--- src/rtl/cfglut_pkg.sv ---
// Shared types and constants for the CFGLUT5 reconfiguration controller.
package cfglut_pkg;

  localparam int INIT_W   = 32;
  localparam int MAX_LUTS = 16;
  localparam int CNT_W    = $clog2(INIT_W);

  typedef enum logic [1:0] {
    ST_IDLE,
    ST_SHIFT,
    ST_SETTLE,
    ST_DONE
  } state_e;

endpackage

--- src/rtl/cfglut_shifter.sv ---
// Parallel-in serial-out INIT register with bit counter; shifts MSB first.
module cfglut_shifter
  import cfglut_pkg::*;
(
  input  logic              clk,
  input  logic              rst_n,
  input  logic              load_i,
  input  logic              shift_i,
  input  logic [INIT_W-1:0] data_i,
  output logic              sdo_o,
  output logic              last_o
);

  logic [INIT_W-1:0] shreg_q, shreg_d;
  logic [CNT_W-1:0]  cnt_q, cnt_d;

  always_comb begin
    shreg_d = shreg_q;
    cnt_d   = cnt_q;
    if (load_i) begin
      shreg_d = data_i;
      cnt_d   = '0;
    end else if (shift_i) begin
      shreg_d = {shreg_q[INIT_W-2:0], 1'b0};
      cnt_d   = cnt_q + 1'b1;
    end
  end

  always_ff @(posedge clk) begin
    if (!rst_n) begin
      shreg_q <= '0;
      cnt_q   <= '0;
    end else begin
      shreg_q <= shreg_d;
      cnt_q   <= cnt_d;
    end
  end

  assign sdo_o  = shreg_q[INIT_W-1];
  assign last_o = (cnt_q == CNT_W'(INIT_W - 1));

endmodule

--- src/rtl/cfglut_reconfig_ctrl.sv ---
// Sequences serial INIT reloads into one of NUM_LUTS CFGLUT5 sites:
// handshake, target decode and IDLE/SHIFT/SETTLE/DONE control.
module cfglut_reconfig_ctrl #(
  parameter int NUM_LUTS = 4,
  parameter int INIT_W   = 32
) (
  input  logic                clk,
  input  logic                rst_n,
  input  logic                req_valid,
  output logic                req_ready,
  input  logic [3:0]          req_lut,
  input  logic [INIT_W-1:0]   req_init,
  output logic                cdi,
  output logic [NUM_LUTS-1:0] ce,
  output logic                busy,
  output logic                done,
  output logic                err
);
  import cfglut_pkg::*;

  localparam int LUT_LIMIT = (NUM_LUTS < MAX_LUTS) ? NUM_LUTS : MAX_LUTS;

  state_e     state_q, state_d;
  logic [3:0] lut_q, lut_d;
  logic       err_q, err_d;
  logic       load, shift, last, sdo;
  logic       accept, lut_ok;

  assign req_ready = rst_n && (state_q == ST_IDLE);
  assign accept    = req_valid && req_ready;
  assign lut_ok    = ({1'b0, req_lut} < 5'(LUT_LIMIT));

  always_comb begin
    state_d = state_q;
    lut_d   = lut_q;
    err_d   = 1'b0;
    load    = 1'b0;
    shift   = 1'b0;
    case (state_q)
      ST_IDLE: begin
        if (accept) begin
          if (lut_ok) begin
            load    = 1'b1;
            lut_d   = req_lut;
            state_d = ST_SHIFT;
          end else begin
            err_d = 1'b1;
          end
        end
      end
      ST_SHIFT: begin
        shift = 1'b1;
        if (last) state_d = ST_SETTLE;
      end
      ST_SETTLE: state_d = ST_DONE;
      ST_DONE:   state_d = ST_IDLE;
      default:   state_d = ST_IDLE;
    endcase
  end

  always_ff @(posedge clk) begin
    if (!rst_n) begin
      state_q <= ST_IDLE;
      lut_q   <= '0;
      err_q   <= 1'b0;
    end else begin
      state_q <= state_d;
      lut_q   <= lut_d;
      err_q   <= err_d;
    end
  end

  cfglut_shifter u_shifter (
    .clk     (clk),
    .rst_n   (rst_n),
    .load_i  (load),
    .shift_i (shift),
    .data_i  (req_init),
    .sdo_o   (sdo),
    .last_o  (last)
  );

  // cdi is qualified by SHIFT so it idles low whenever no ce is active.
  generate
    for (genvar gi = 0; gi < NUM_LUTS; gi++) begin : g_ce
      assign ce[gi] = (state_q == ST_SHIFT) && (lut_q == 4'(gi));
    end
  endgenerate

  assign cdi  = (state_q == ST_SHIFT) && sdo;
  assign busy = (state_q == ST_SHIFT) || (state_q == ST_SETTLE);
  assign done = (state_q == ST_DONE);
  assign err  = err_q;

endmodule

--- config.mk ---
export PLATFORM = ihp-sg13g2
export DESIGN_NAME = cfglut_reconfig_ctrl
export DESIGN_NICKNAME = d
export VERILOG_FILES = /design/src/rtl/cfglut_pkg.sv /design/src/rtl/cfglut_shifter.sv /design/src/rtl/cfglut_reconfig_ctrl.sv
export SDC_FILE = /design/constraint.sdc
export NUM_CORES = 1
export LEC_CHECK = 0
export BUFFER_PORTS_ARGS = -buffer_cell sg13g2_buf_2
export CAP_MARGIN = 20
export CORE_ASPECT_RATIO = 0.7
export CORE_MARGIN = 20
export CORE_UTILIZATION = 30
export DETAILED_ROUTE_END_ITERATION = 12
export HOLD_SLACK_MARGIN = 0.05
export SKIP_LAST_GASP = 1
export SYNTH_ARGS = -nofsm -noshare
export SYNTH_HDL_FRONTEND = slang
export SYNTH_SLANG_ARGS = --single-unit
--- constraint.sdc ---
create_clock -name clk -period 1 [get_ports clk]
set_input_delay 0.1 -clock clk [delete_from_list [all_inputs] [get_ports clk]]
set_output_delay 0.1 -clock clk [all_outputs]
set_load 0.03 [all_outputs]
* After elaboration in Yosys (flattened, before gate mapping)
Cells that the tools add are included.
Word-level totals: bits of input ports 39, bits in read-only memories 0, logic and storage cells 44, latch bits 0, memories kept 0, register bits 44, RAM bits 0
Cells by class: reductions and logical operators 15, magnitude comparators 1, $add $sub $neg 1, muxes and demuxes 11, divide/modulo/power cells 0, multiply operators 0, bitwise operators 1, shift-type cells 0, equal/unequal tests 10
Operator list (number):
- 32-bit two-way mux | 2
- 3-bit AND reduction | 3
- 4-bit by 2-bit == test with 1-bit output, second input constant | 2
- 2-bit case mux with 4 select lines | 1
- 1-bit logical AND | 7
- 2-bit two-way mux | 3
- 2-bit inequality test, second input constant | 3
- 5-bit by 1-bit adder with 5-bit output, second input constant | 1
- 5-bit == test, second input constant | 1
- 1-bit two-way mux | 5
- 2-bit == test, second input constant | 2
- 4-bit by 1-bit == test with 1-bit output, second input constant | 1
- 4-bit logical NOT | 1
- 4-bit by 3-bit < comparator with 1-bit output, second input constant | 1
- 2-bit by 1-bit == test with 1-bit output, second input constant | 1
- 2-bit logical NOT | 1
- 2-bit nonzero test | 1
- 2-bit OR reduction | 1
- 1-bit logical OR | 1
- 1-bit NOT | 1

* Depth between registers and ports, before layout
Gate-level depths: netlist of run 1.
depth in word-level cells 6, depth in mapped cells 6

* Modules after synthesis
A second synthesis of run 1 with hierarchy kept.
Unflattened totals: cell total of the unflattened synthesis 206, area total of the unflattened synthesis 4394.5 µm²
By module, submodules not included:
- cfglut_shifter | instances 1, cells an instance 165, seq. area each 1812.6 µm², area an instance 3726.8 µm²
- cfglut_reconfig_ctrl | instances 1, cells an instance 41, seq. area each 342.9 µm², area an instance 667.7 µm²

* Worst setup path after synthesis of run 1
No wires, ideal clock.
path type register to output, start register state_q[1], end output ce[0], cell stages (with the launch flop) 6, arrival 0.872 ns, data required time 0.900 ns, path buffers 1, path slack 0.028 ns, path through dfrbpq_1 nand2b_1 buf_8 nor3_2 nor2b_1 nor2b_1
Between the ends: word-level cells in the longest chain between the ends 2
Ends and longest elaborated chain:
- from (decl) | RTL line cfglut_reconfig_ctrl.sv:23 | state_e state_q, state_d;
- from (signal assigned) | RTL line cfglut_reconfig_ctrl.sv:67 | state_q <= state_d;
- 2-bit by 1-bit == test with 1-bit output | RTL line cfglut_reconfig_ctrl.sv:86 | assign ce[gi] = (state_q == ST_SHIFT) && (lut_q == 4'(gi));
- 1-bit logical AND | RTL line cfglut_reconfig_ctrl.sv:86
- to (decl) | RTL line cfglut_reconfig_ctrl.sv:14 | output logic [NUM_LUTS-1:0] ce,
Every way passes these cells.

* Worst setup path after layout of run 1
Ends and elaborated chain as after synthesis.

==> out/results.tsv, run 1 <==
metric	value	unit
drv_fanout	0	
start_util	0.3158	
final_common_cell	buf_2	
die_h	139.1	um
drt_pass1_iterations	4	
ant_nets	0	
path_max_fanout	2	
drv_slew	0	
yosys.area_share.simple	0.1611	
drive_above_1_share	0.2369	
drt-vias-per-instance	4.923	
postPlaceCellArea	0.005055	mm2
power_density	704.0	mW/mm2
clock-sinks	44	
status	finished, violations left	
fin_cells	363	
netlist.top_cell.by_area	dfrbpq_1	
design.die.area	0.02527	mm2
ir_drop	7.557	mV
ios	48	
worst_slew_pin_slew	160.8	ps
metal2Wirelength	3999	um
max_freq	905.6	MHz
grt_pass1_vias	2021	
htreeDepth	3	
grt_antenna_before_repair	0	
dpl.hpwl	6104	um
tap_cells	0	
drt-total-wl	7827	um
placement.io_buffers	47	
yosysSeqAreaShare	0.5118	
ys_warn_count	1	
cts_max_path_buffers	2	
clk_latency	170	ps
row_count	25	
synth_seq_cells	44	
cp_cell_sequence	nand2b_2 -> buf_8 -> nor3_2 -> nor2b_2 -> nor2b_2 -> buf_8	
synth.top_cell.area_share	0.5118	
cts_tree	done	
clkSlewWorstSetupHoldPaths	30	ps
synth_comb_area_leader	simple AND/OR/NAND/NOR gates	
critPathMaxStageDelay	180	ps
min_period	1104	ps
synth_compound_area_frac	0.07755	
layout_common_cells	buf_2, tiehi, dfrbpq_1	
holdCritPathClass	in -> reg	
layout_setup_ws	-104.2	ps
drt_iter0_drc	108	
cts_hold_buf	0	
crit_type	reg -> out	
track_usage	0.04228	
finalHoldViolCount	0	
cap_violations	0	
cts_made_buffers	9	
drc_errors	0	
via_count	1787	
crit_required	900	ps
grt_max_degree	9	
rsz0062_at_grt	yes	
yosys.area_share.xor_xnor	0.01723	
power	0.003879	W
syn_inst	240	
postSynthAreaPerCell	17.55	um2
die_w	181.6	um
worst_setup_path_start_kind	flop	
grt_first_pass_wirelength	12050	um
core-area	0.01334	mm2
fillers	862	
synth_mux_area_frac	0.1336	
critPathSlowestCell	dfrbpq_2	
syn_to_final_growth	30.85	%
cts_root_buf	buf_8	
gp_congestion	0.5178	
avgRoutedWirePerCell	21.56	um
violations	negative setup slack	
relSlewSlack	0.9359	
syn-cell-area	0.004211	mm2
synth.distinct_cells	22	
post-place-cells	345	
arrival	1000	ps
final_area	0.005510	mm2
fin_skew	1.691	ps
endpoint_kind	output port	
overflow	0	
finalSetupViolCount	8	
fin_nets	400	
period_share	1.104	
dr_wl_metal4	1	um
rrSetupSlack	-10	ps
synth.area.top_cells	dfrbpq_1, mux2_1, nand3_1	
diodes	0	
worst_hold_slack	98.62	ps
post-place-ws	-25.54	ps
p_leak	513.3	nW
dr_wl_metal3	3826	um
## per-layer routing
metal	up-vias	track usage	part of all wire
Metal2	753	0.08911	0.51
Metal5	-	0	0
Metal3	2	0.08056	0.49
Metal4	0	0	0.00013
Metal1	1032	-	-
## synthesized netlist by cell type, drive strengths merged
cell and count:
dfrbpq 44, nand3 36, o21ai 35, inv 32
mux2 31, buf 17, and2 8, nand2 8
nor2 8, nand4 4, nor2b 4, xor2 4
and3 3, nand2b 2, a21oi 1, nor3 1
tiehi 1, xnor2 1
## where the power goes
part / internal (W) / switching [W]
Sequential: 0.00245 / 0.0000200
Clock: 0.000673 / 0.000455
Combinational: 0.000148 / 0.000131
## stage by stage
| step | TNS, ps | utilization |
|---|---|---|
| 2_1_floorplan | 0 | - |
| 3_3_place_gp | 0 | 0.3790 |
| 3_5_place_dp | -53.95 | 0.3790 |
| 4_1_cts | -481.9 | 0.4008 |
| 5_1_grt | -2013 | 0.4132 |
| 6_report | -362.6 | 0.4132 |
## layout make-up
| type | count | area, um2 | area share |
|---|---|---|---|
| tie cells | 44 | 319.3 | 0.05795 |
| clock inverters | 4 | 21.77 | 0.003951 |
| inverters | 32 | 174.2 | 0.03161 |
| clock buffers | 9 | 212.3 | 0.03852 |
| repair buffers | 84 | 970.7 | 0.1762 |
| multi-input cells | 146 | 1653 | 0.3000 |
| flip-flops and latches | 44 | 2159 | 0.3918 |
## path summary, 6_finish.rpt
| path | end | start | cells after the start |
|---|---|---|---|
| max | ce[0] | state_q[1]$_SDFFE_PN0P_ | 6 |
| min | u_shifter.shreg_q[10]$_SDFFE_PN0P_ | req_init[10] | 3 |
| max reg2reg | state_q[0]$_SDFFE_PN0P_ | state_q[1]$_SDFFE_PN0P_ | 7 |
| min reg2reg | lut_q[2]$_SDFFE_PN0P_ | lut_q[2]$_SDFFE_PN0P_ | 1 |
## flip-flops by register name, summed over array words and instances (netlist names)
| name | cells |
|---|---|
| u_shifter.shreg_q | 32 |
| state_q | 2 |
| u_shifter.cnt_q | 5 |
| lut_q | 4 |
| err | 1 |
## critical path, delay by kind of cell, from the launching register on
family | cells | cell delay (ps)
buffers and inverters | 2 | 180
DFF | 1 | 180
and+or+nand+nor | 4 | 470
## cells by family (layout without fill, tap and decap cells)
kind of cell,Yosys count,in the layout
AND/OR/NAND/NOR,74,74
flip-flops,44,44
AO/OA/AOI/OAI,36,36
buffers and inverters,49,129
multiplexers,31,31
other,1,44
XOR/XNOR,5,5
## repair_timing
action | CTS | global route
pin swaps | 0 | 2
endpoints found under the setup margin | 18 | 26
setup buffers | 1 | 5
resized for setup | 10 | 18
No activity file was read; power rests on OpenSTA's default activity.
==> run 2, diff against run 1 <==
- CORE_ASPECT_RATIO: 0.7 -> 0.5
==> run 2 against run 1 <==
  * The run still ends with negative setup slack unresolved
  * Global-route usage shrank 0.34 points
  * Die area increased by 1.7%
  * Routed wire length down 1.3%
  * Register-to-register slack got worse by 80 ps
  * First-iteration DRC count decreased by 57%
  * Utilization is 2.3 points higher
  * Critical endpoint unchanged
  * Via count rose by 1.3%
  * Critical path depth unchanged
  * Design area grew 4.9%
==> out/results.tsv, run 2 (synthesized netlist as in run 1, its figures left out) <==
metric	value	unit	change
placement.io_buffers	47		unchanged
crit_type	reg -> out		
avgRoutedWirePerCell	20.59	um	-4.5%
worst_slew_pin_slew	160.3	ps	-0.5064 ps
largest_register_ffs	32		unchanged
layout_common_cells	buf_2, tiehi, dfrbpq_1		
power_density	672.7	mW/mm2	-4.4%
r2r-end	u_shifter.shreg_q[27]$_SDFFE_PN0P_		
die_w	207.6	um	+14%
p_seq_frac	0.636		about the same
holdCritPathClass	in -> reg		
postPlaceCellArea	0.005035	mm2	-0.39%
drt_iter0_drc	46		-57%
max_freq	908.0	MHz	+0.26%
drt_pass1_iterations	4		unchanged
multiInputGateArea	0.001658	mm2	+0.33%
violations	negative setup slack		
grt_max_degree	9		unchanged
grt_pass1_vias	1854		-8.3%
rsz0062_at_grt	yes		
ant_nets	0		unchanged
post-place-cells	344		-0.29%
syn_to_final_growth	37.23	%	
switching_share	0.1535		-0.002648
regMostFlops	u_shifter.shreg_q		
start_util	0.3176		+0.001815
drt-vias-per-instance	4.827		-2.0%
crit_required	900	ps	about the same
period_share	1.101		-0.002882
p_leak	504.1	nW	-1.8%
rrSetupSlack	-90	ps	-80 ps
path_max_fanout	2		unchanged
htreeDepth	3		unchanged
relSlewSlack	0.9361		about the same
drv_slew	0		unchanged
cts_root_buf	buf_8		
clkSlewWorstSetupHoldPaths	30	ps	about the same
final_common_cell	buf_2		
seq_area	0.002159	mm2	unchanged
layout_setup_ws	-101.3	ps	+2.882 ps
clk_latency	170	ps	about the same
cts_hold_buf	0		unchanged
cap_violations	0		unchanged
grt_antenna_before_repair	0		unchanged
tap_cells	0		unchanged
fin_skew	0.9822	ps	-0.7089 ps
ff2ff_path_depth	8		+1
clockPowerShare	0.287		-0.004
power	0.003888	W	+0.22%
finalHoldViolCount	0		unchanged
overflow	0		unchanged
worst_setup_path_start_kind	flop		
ios	48		unchanged
ir_drop	5.203	mV	-31%
die_h	123.8	um	-11%
final_area	0.005779	mm2	+4.9%
drc_errors	0		unchanged
switchingPower	0.0005968	W	-1.5%
gp_congestion	0.4832		-6.7%
endpoint_kind	output port		
drt-total-wl	7723	um	-1.3%
dpl.hpwl	5707	um	-6.5%
via_count	1810		+1.3%
cts_tree	done		
fillers	802		-7.0%
core-area	0.01326	mm2	-0.57%
r2r_start	state_q[1]$_SDFFE_PN0P_		
cp-startpoint	state_q[1]$_SDFFE_PN0P_		
arrival	1000	ps	about the same
power_frac_comb	0.078		+0.006
worst_hold_slack	99.46	ps	+0.8496 ps
drive_above_1_share	0.2507		+0.01375
design.die.area	0.02569	mm2	+1.7%
status	finished, violations left		
cts_max_path_buffers	2		unchanged
drv_fanout	0		unchanged
cts_made_buffers	9		unchanged
largestRegisters	u_shifter.shreg_q x32, u_shifter.cnt_q x5, lut_q x4		
min_period	1101	ps	-2.882 ps
diodes	0		unchanged
grt_first_pass_wirelength	11380	um	-5.6%
p_int	0.003290	W	+0.53%
fin_cells	375		+3.3%
finalSetupViolCount	39		+31
fin_nets	412		+3.0%
track_usage	0.03888		-0.003395
clock-sinks	44		unchanged
row_count	21		-16%
cp-endpoint	ce[0]		
==> run 2: per-stage QoR <==
step / setup slack, ps / TNS, ps / util
6_report: -101.3 / -2091 / 0.4358
4_1_cts: -71.46 / -245.9 / 0.4039
5_1_grt: -158.8 / -4801 / 0.4358
3_5_place_dp: 2.606 / 0 / 0.3797
3_3_place_gp: 42.46 / 0 / 0.3797
2_1_floorplan: 28.26 / 0 / -
==> run 2: worst min-delay path by stage <==
stage,cells past startpoint,startpoint,slack [ps],endpoint
final,3,req_lut[0],100,lut_q[0]$_SDFFE_PN0P_
after global routing,3,req_init[31],90,u_shifter.shreg_q[31]$_SDFFE_PN0P_
after floorplan,2,req_lut[0],210,lut_q[0]$_SDFFE_PN0P_
after CTS,3,req_init[11],90,u_shifter.shreg_q[11]$_SDFFE_PN0P_
after detailed placement,3,req_init[31],280,u_shifter.shreg_q[31]$_SDFFE_PN0P_
after global placement,3,req_lut[0],270,lut_q[0]$_SDFFE_PN0P_
==> run 2: worst max-delay path: stages, from the launching register on <==
cell	delay, ps
dfrbpq_2	190
nand2b_1	90
buf_2	90
nor3_2	90
nor2b_2	140
nor2b_2	130
buf_8	90
==> run 2: layout make-up <==
class / count / area share
Sequential cell: 44 / 0.3736
Tie cell: 44 / 0.05526
Multi-Input combinational cell: 146 / 0.2870
Clock inverter: 4 / 0.003768
Inverter: 32 / 0.03014
Timing Repair Buffer: 96 / 0.2135
Clock buffer: 9 / 0.03673
==> run 2: power groups by stage <==
stage | logic [W] | registers [W] | clock network (W)
3_3_place_gp | 0.000245 | 0.00249 | 0
3_5_place_dp | 0.000248 | 0.00249 | 0
4_1_cts | 0.000254 | 0.00247 | 0.00115
2_1_floorplan | 0.000162 | 0.00249 | 0
5_1_grt | 0.000331 | 0.00247 | 0.00121
6_report | 0.000302 | 0.00247 | 0.00112
==> run 2: per-layer routing <==
metal / routed length (um) / global-route usage / vias to the layer above
Metal1: - / - / 1058
Metal2: 4840 / 0.1043 / 738
Metal3: 2798 / 0.05574 / 14
Metal4: 84 / 0.0008607 / 0
Metal5: 0 / 0 / -
==> run 2: what timing repair did <==
action                                  4_1_cts  5_1_grt
setup buffers                                 5       13
gates cloned                                  0        0
resized for setup                             9       41
endpoints found under the setup margin        7       35
pin swaps                                     2       24
==> run 3, diff against run 2 <==
- GPL_TIMING_DRIVEN: not set -> 0
- PLACE_DENSITY_LB_ADDON: not set -> 0.3
==> run 3 against run 2 <==
  * The flow still finishes with violations (negative setup slack)
  * Non-clock buffer count up 3
  * Largest cell class unchanged
  * Sequential power is essentially flat
  * Cell count is 0.80% higher
==> out/results.tsv, run 3 (synthesized netlist as in run 1, its figures left out) <==
metric	value	unit	change
path_max_fanout	3		+1
cts_tree	done		
placement.io_buffers	46		-2.1%
drv_fanout	0		unchanged
drc_errors	0		unchanged
fillers	791		-1.4%
fin_cells	378		+0.80%
layout_setup_ws	-109.7	ps	-8.414 ps
period_share	1.110		+0.008414
worst_hold_slack	96.89	ps	-2.578 ps
overflow	0		unchanged
grt_first_pass_wirelength	13190	um	+16%
start_util	0.3176		unchanged
grt_pass1_vias	2062		+11%
top_layer	Metal4		
drt-vias-per-instance	4.942		+2.4%
grt_max_degree	9		unchanged
drive_above_1_share	0.2672		+0.01653
crit_required	900	ps	about the same
ant_nets	0		unchanged
relSlewSlack	0.9381		+0.002070
fin_skew	1.705	ps	+0.7231 ps
die_h	123.8	um	unchanged
die_w	207.6	um	unchanged
ir_drop	4.521	mV	-13%
clk_latency	170	ps	about the same
metal2Wirelength	5158	um	+6.6%
rsz0062_at_grt	yes		
drt_iter0_drc	46		unchanged
regMostFlops	u_shifter.shreg_q		
arrival	1010	ps	about the same
final_common_cell	buf_2		
largest_register_ffs	32		unchanged
avgRoutedWirePerCell	22.04	um	+7.0%
ios	48		unchanged
gp_congestion	0.4825		-0.14%
clock-sinks	44		unchanged
min_period	1110	ps	+8.414 ps
post-place-cells	343		-0.29%
cts_max_path_buffers	2		unchanged
violations	negative setup slack		
drt-total-wl	8333	um	+7.9%
crit_type	reg -> out		
tap_cells	0		unchanged
syn_to_final_growth	44.98	%	
holdCritPathClass	in -> reg		
post-place-ws	-343.4	ps	-346.0 ps
design.die.area	0.02569	mm2	unchanged
finalHoldViolCount	0		unchanged
core-area	0.01326	mm2	unchanged
cts_made_buffers	9		unchanged
clkSlewWorstSetupHoldPaths	30	ps	about the same
drv_slew	0		unchanged
status	finished, violations left		
htreeDepth	3		unchanged
cap_violations	0		unchanged
diodes	0		unchanged
dr_wl_metal3	3132	um	+12%
dr_wl_metal4	42	um	-50%
utilization	0.4605		+0.02463
finalSetupViolCount	38		-2.6%
track_usage	0.04557		+0.006690
p_leak	491.5	nW	-2.5%
layout_common_cells	buf_2, tiehi, dfrbpq_1		
cts_root_buf	buf_8		
drt_pass1_iterations	4		unchanged
grt_antenna_before_repair	0		unchanged
power_density	647.0	mW/mm2	-3.8%
worst_setup_path_start_kind	flop		
via_count	1868		+3.2%
endpoint_kind	output port		
worst_slew_pin_slew	155.1	ps	-5.191 ps
fin_nets	415		+0.73%
max_freq	901.1	MHz	-0.76%
dpl.hpwl	6186	um	+8.4%
largestRegisters	u_shifter.shreg_q x32, u_shifter.cnt_q x5, lut_q x4		
row_count	21		unchanged
-- run 3: path summary, 6_finish.rpt --
kind | startpoint | end | slack (ps) | cells past startpoint
worst min-delay path | req_init[13] | u_shifter.shreg_q[13]$_SDFFE_PN0P_ | 100 | 3
worst min register to register | lut_q[3]$_SDFFE_PN0P_ | lut_q[3]$_SDFFE_PN0P_ | 300 | 1
worst max-delay path | state_q[1]$_SDFFE_PN0P_ | ce[0] | -110 | 6
worst max register to register | state_q[1]$_SDFFE_PN0P_ | u_shifter.shreg_q[29]$_SDFFE_PN0P_ | -100 | 9
-- run 3: layer usage --
metal,global-route usage,up-vias
Metal5,0,-
Metal2,0.1215,783
Metal4,0,0
Metal3,0.06670,14
Metal1,-,1071
-- run 3: through the flow --
stage | TNS [ps] | instance area (um2) | power [W]
2_1_floorplan | 0 | 4523 | 0.002649
3_3_place_gp | 0 | 4941 | 0.002731
3_5_place_dp | -5489 | 5042 | 0.002746
4_1_cts | -2877 | 6035 | 0.003967
5_1_grt | -5223 | 6105 | 0.004066
6_report | -2418 | 6105 | 0.003950
-- run 3: what timing repair did --
action | 4_1_cts | 5_1_grt
pin swaps | 19 | 24
endpoints found under the setup margin | 38 | 49
hold buffers | 0 | 0
setup buffers | 22 | 7
resized for setup | 66 | 14
-- run 3: worst max-delay path, stage by stage (launching register included) --
cell and delay, ps:
dfrbpq_2 180, nand2b_1 100, buf_8 90, nor3_2 100, nor2b_2 140, nor2b_1 100
buf_2 120
-- run 3: final cells by class --
cell class	instances	area, um2	share of cell area
flip-flops and latches	44	2159	0.3536
inverters	32	174.2	0.02853
plain buffers	16	348.4	0.05706
repair buffers	83	1210	0.1982
tie cells	44	319.3	0.05230
clock inverters	4	21.77	0.003566
clock buffers	9	212.3	0.03477
multi-input cells	146	1660	0.2719
-- run 3: where the power goes --
part / internal (W) / switching (W) / total, W
clock: 0.000673 / 0.000459 / 0.00113
combinational: 0.000201 / 0.000145 / 0.000346
sequential: 0.00245 / 0.0000197 / 0.00247
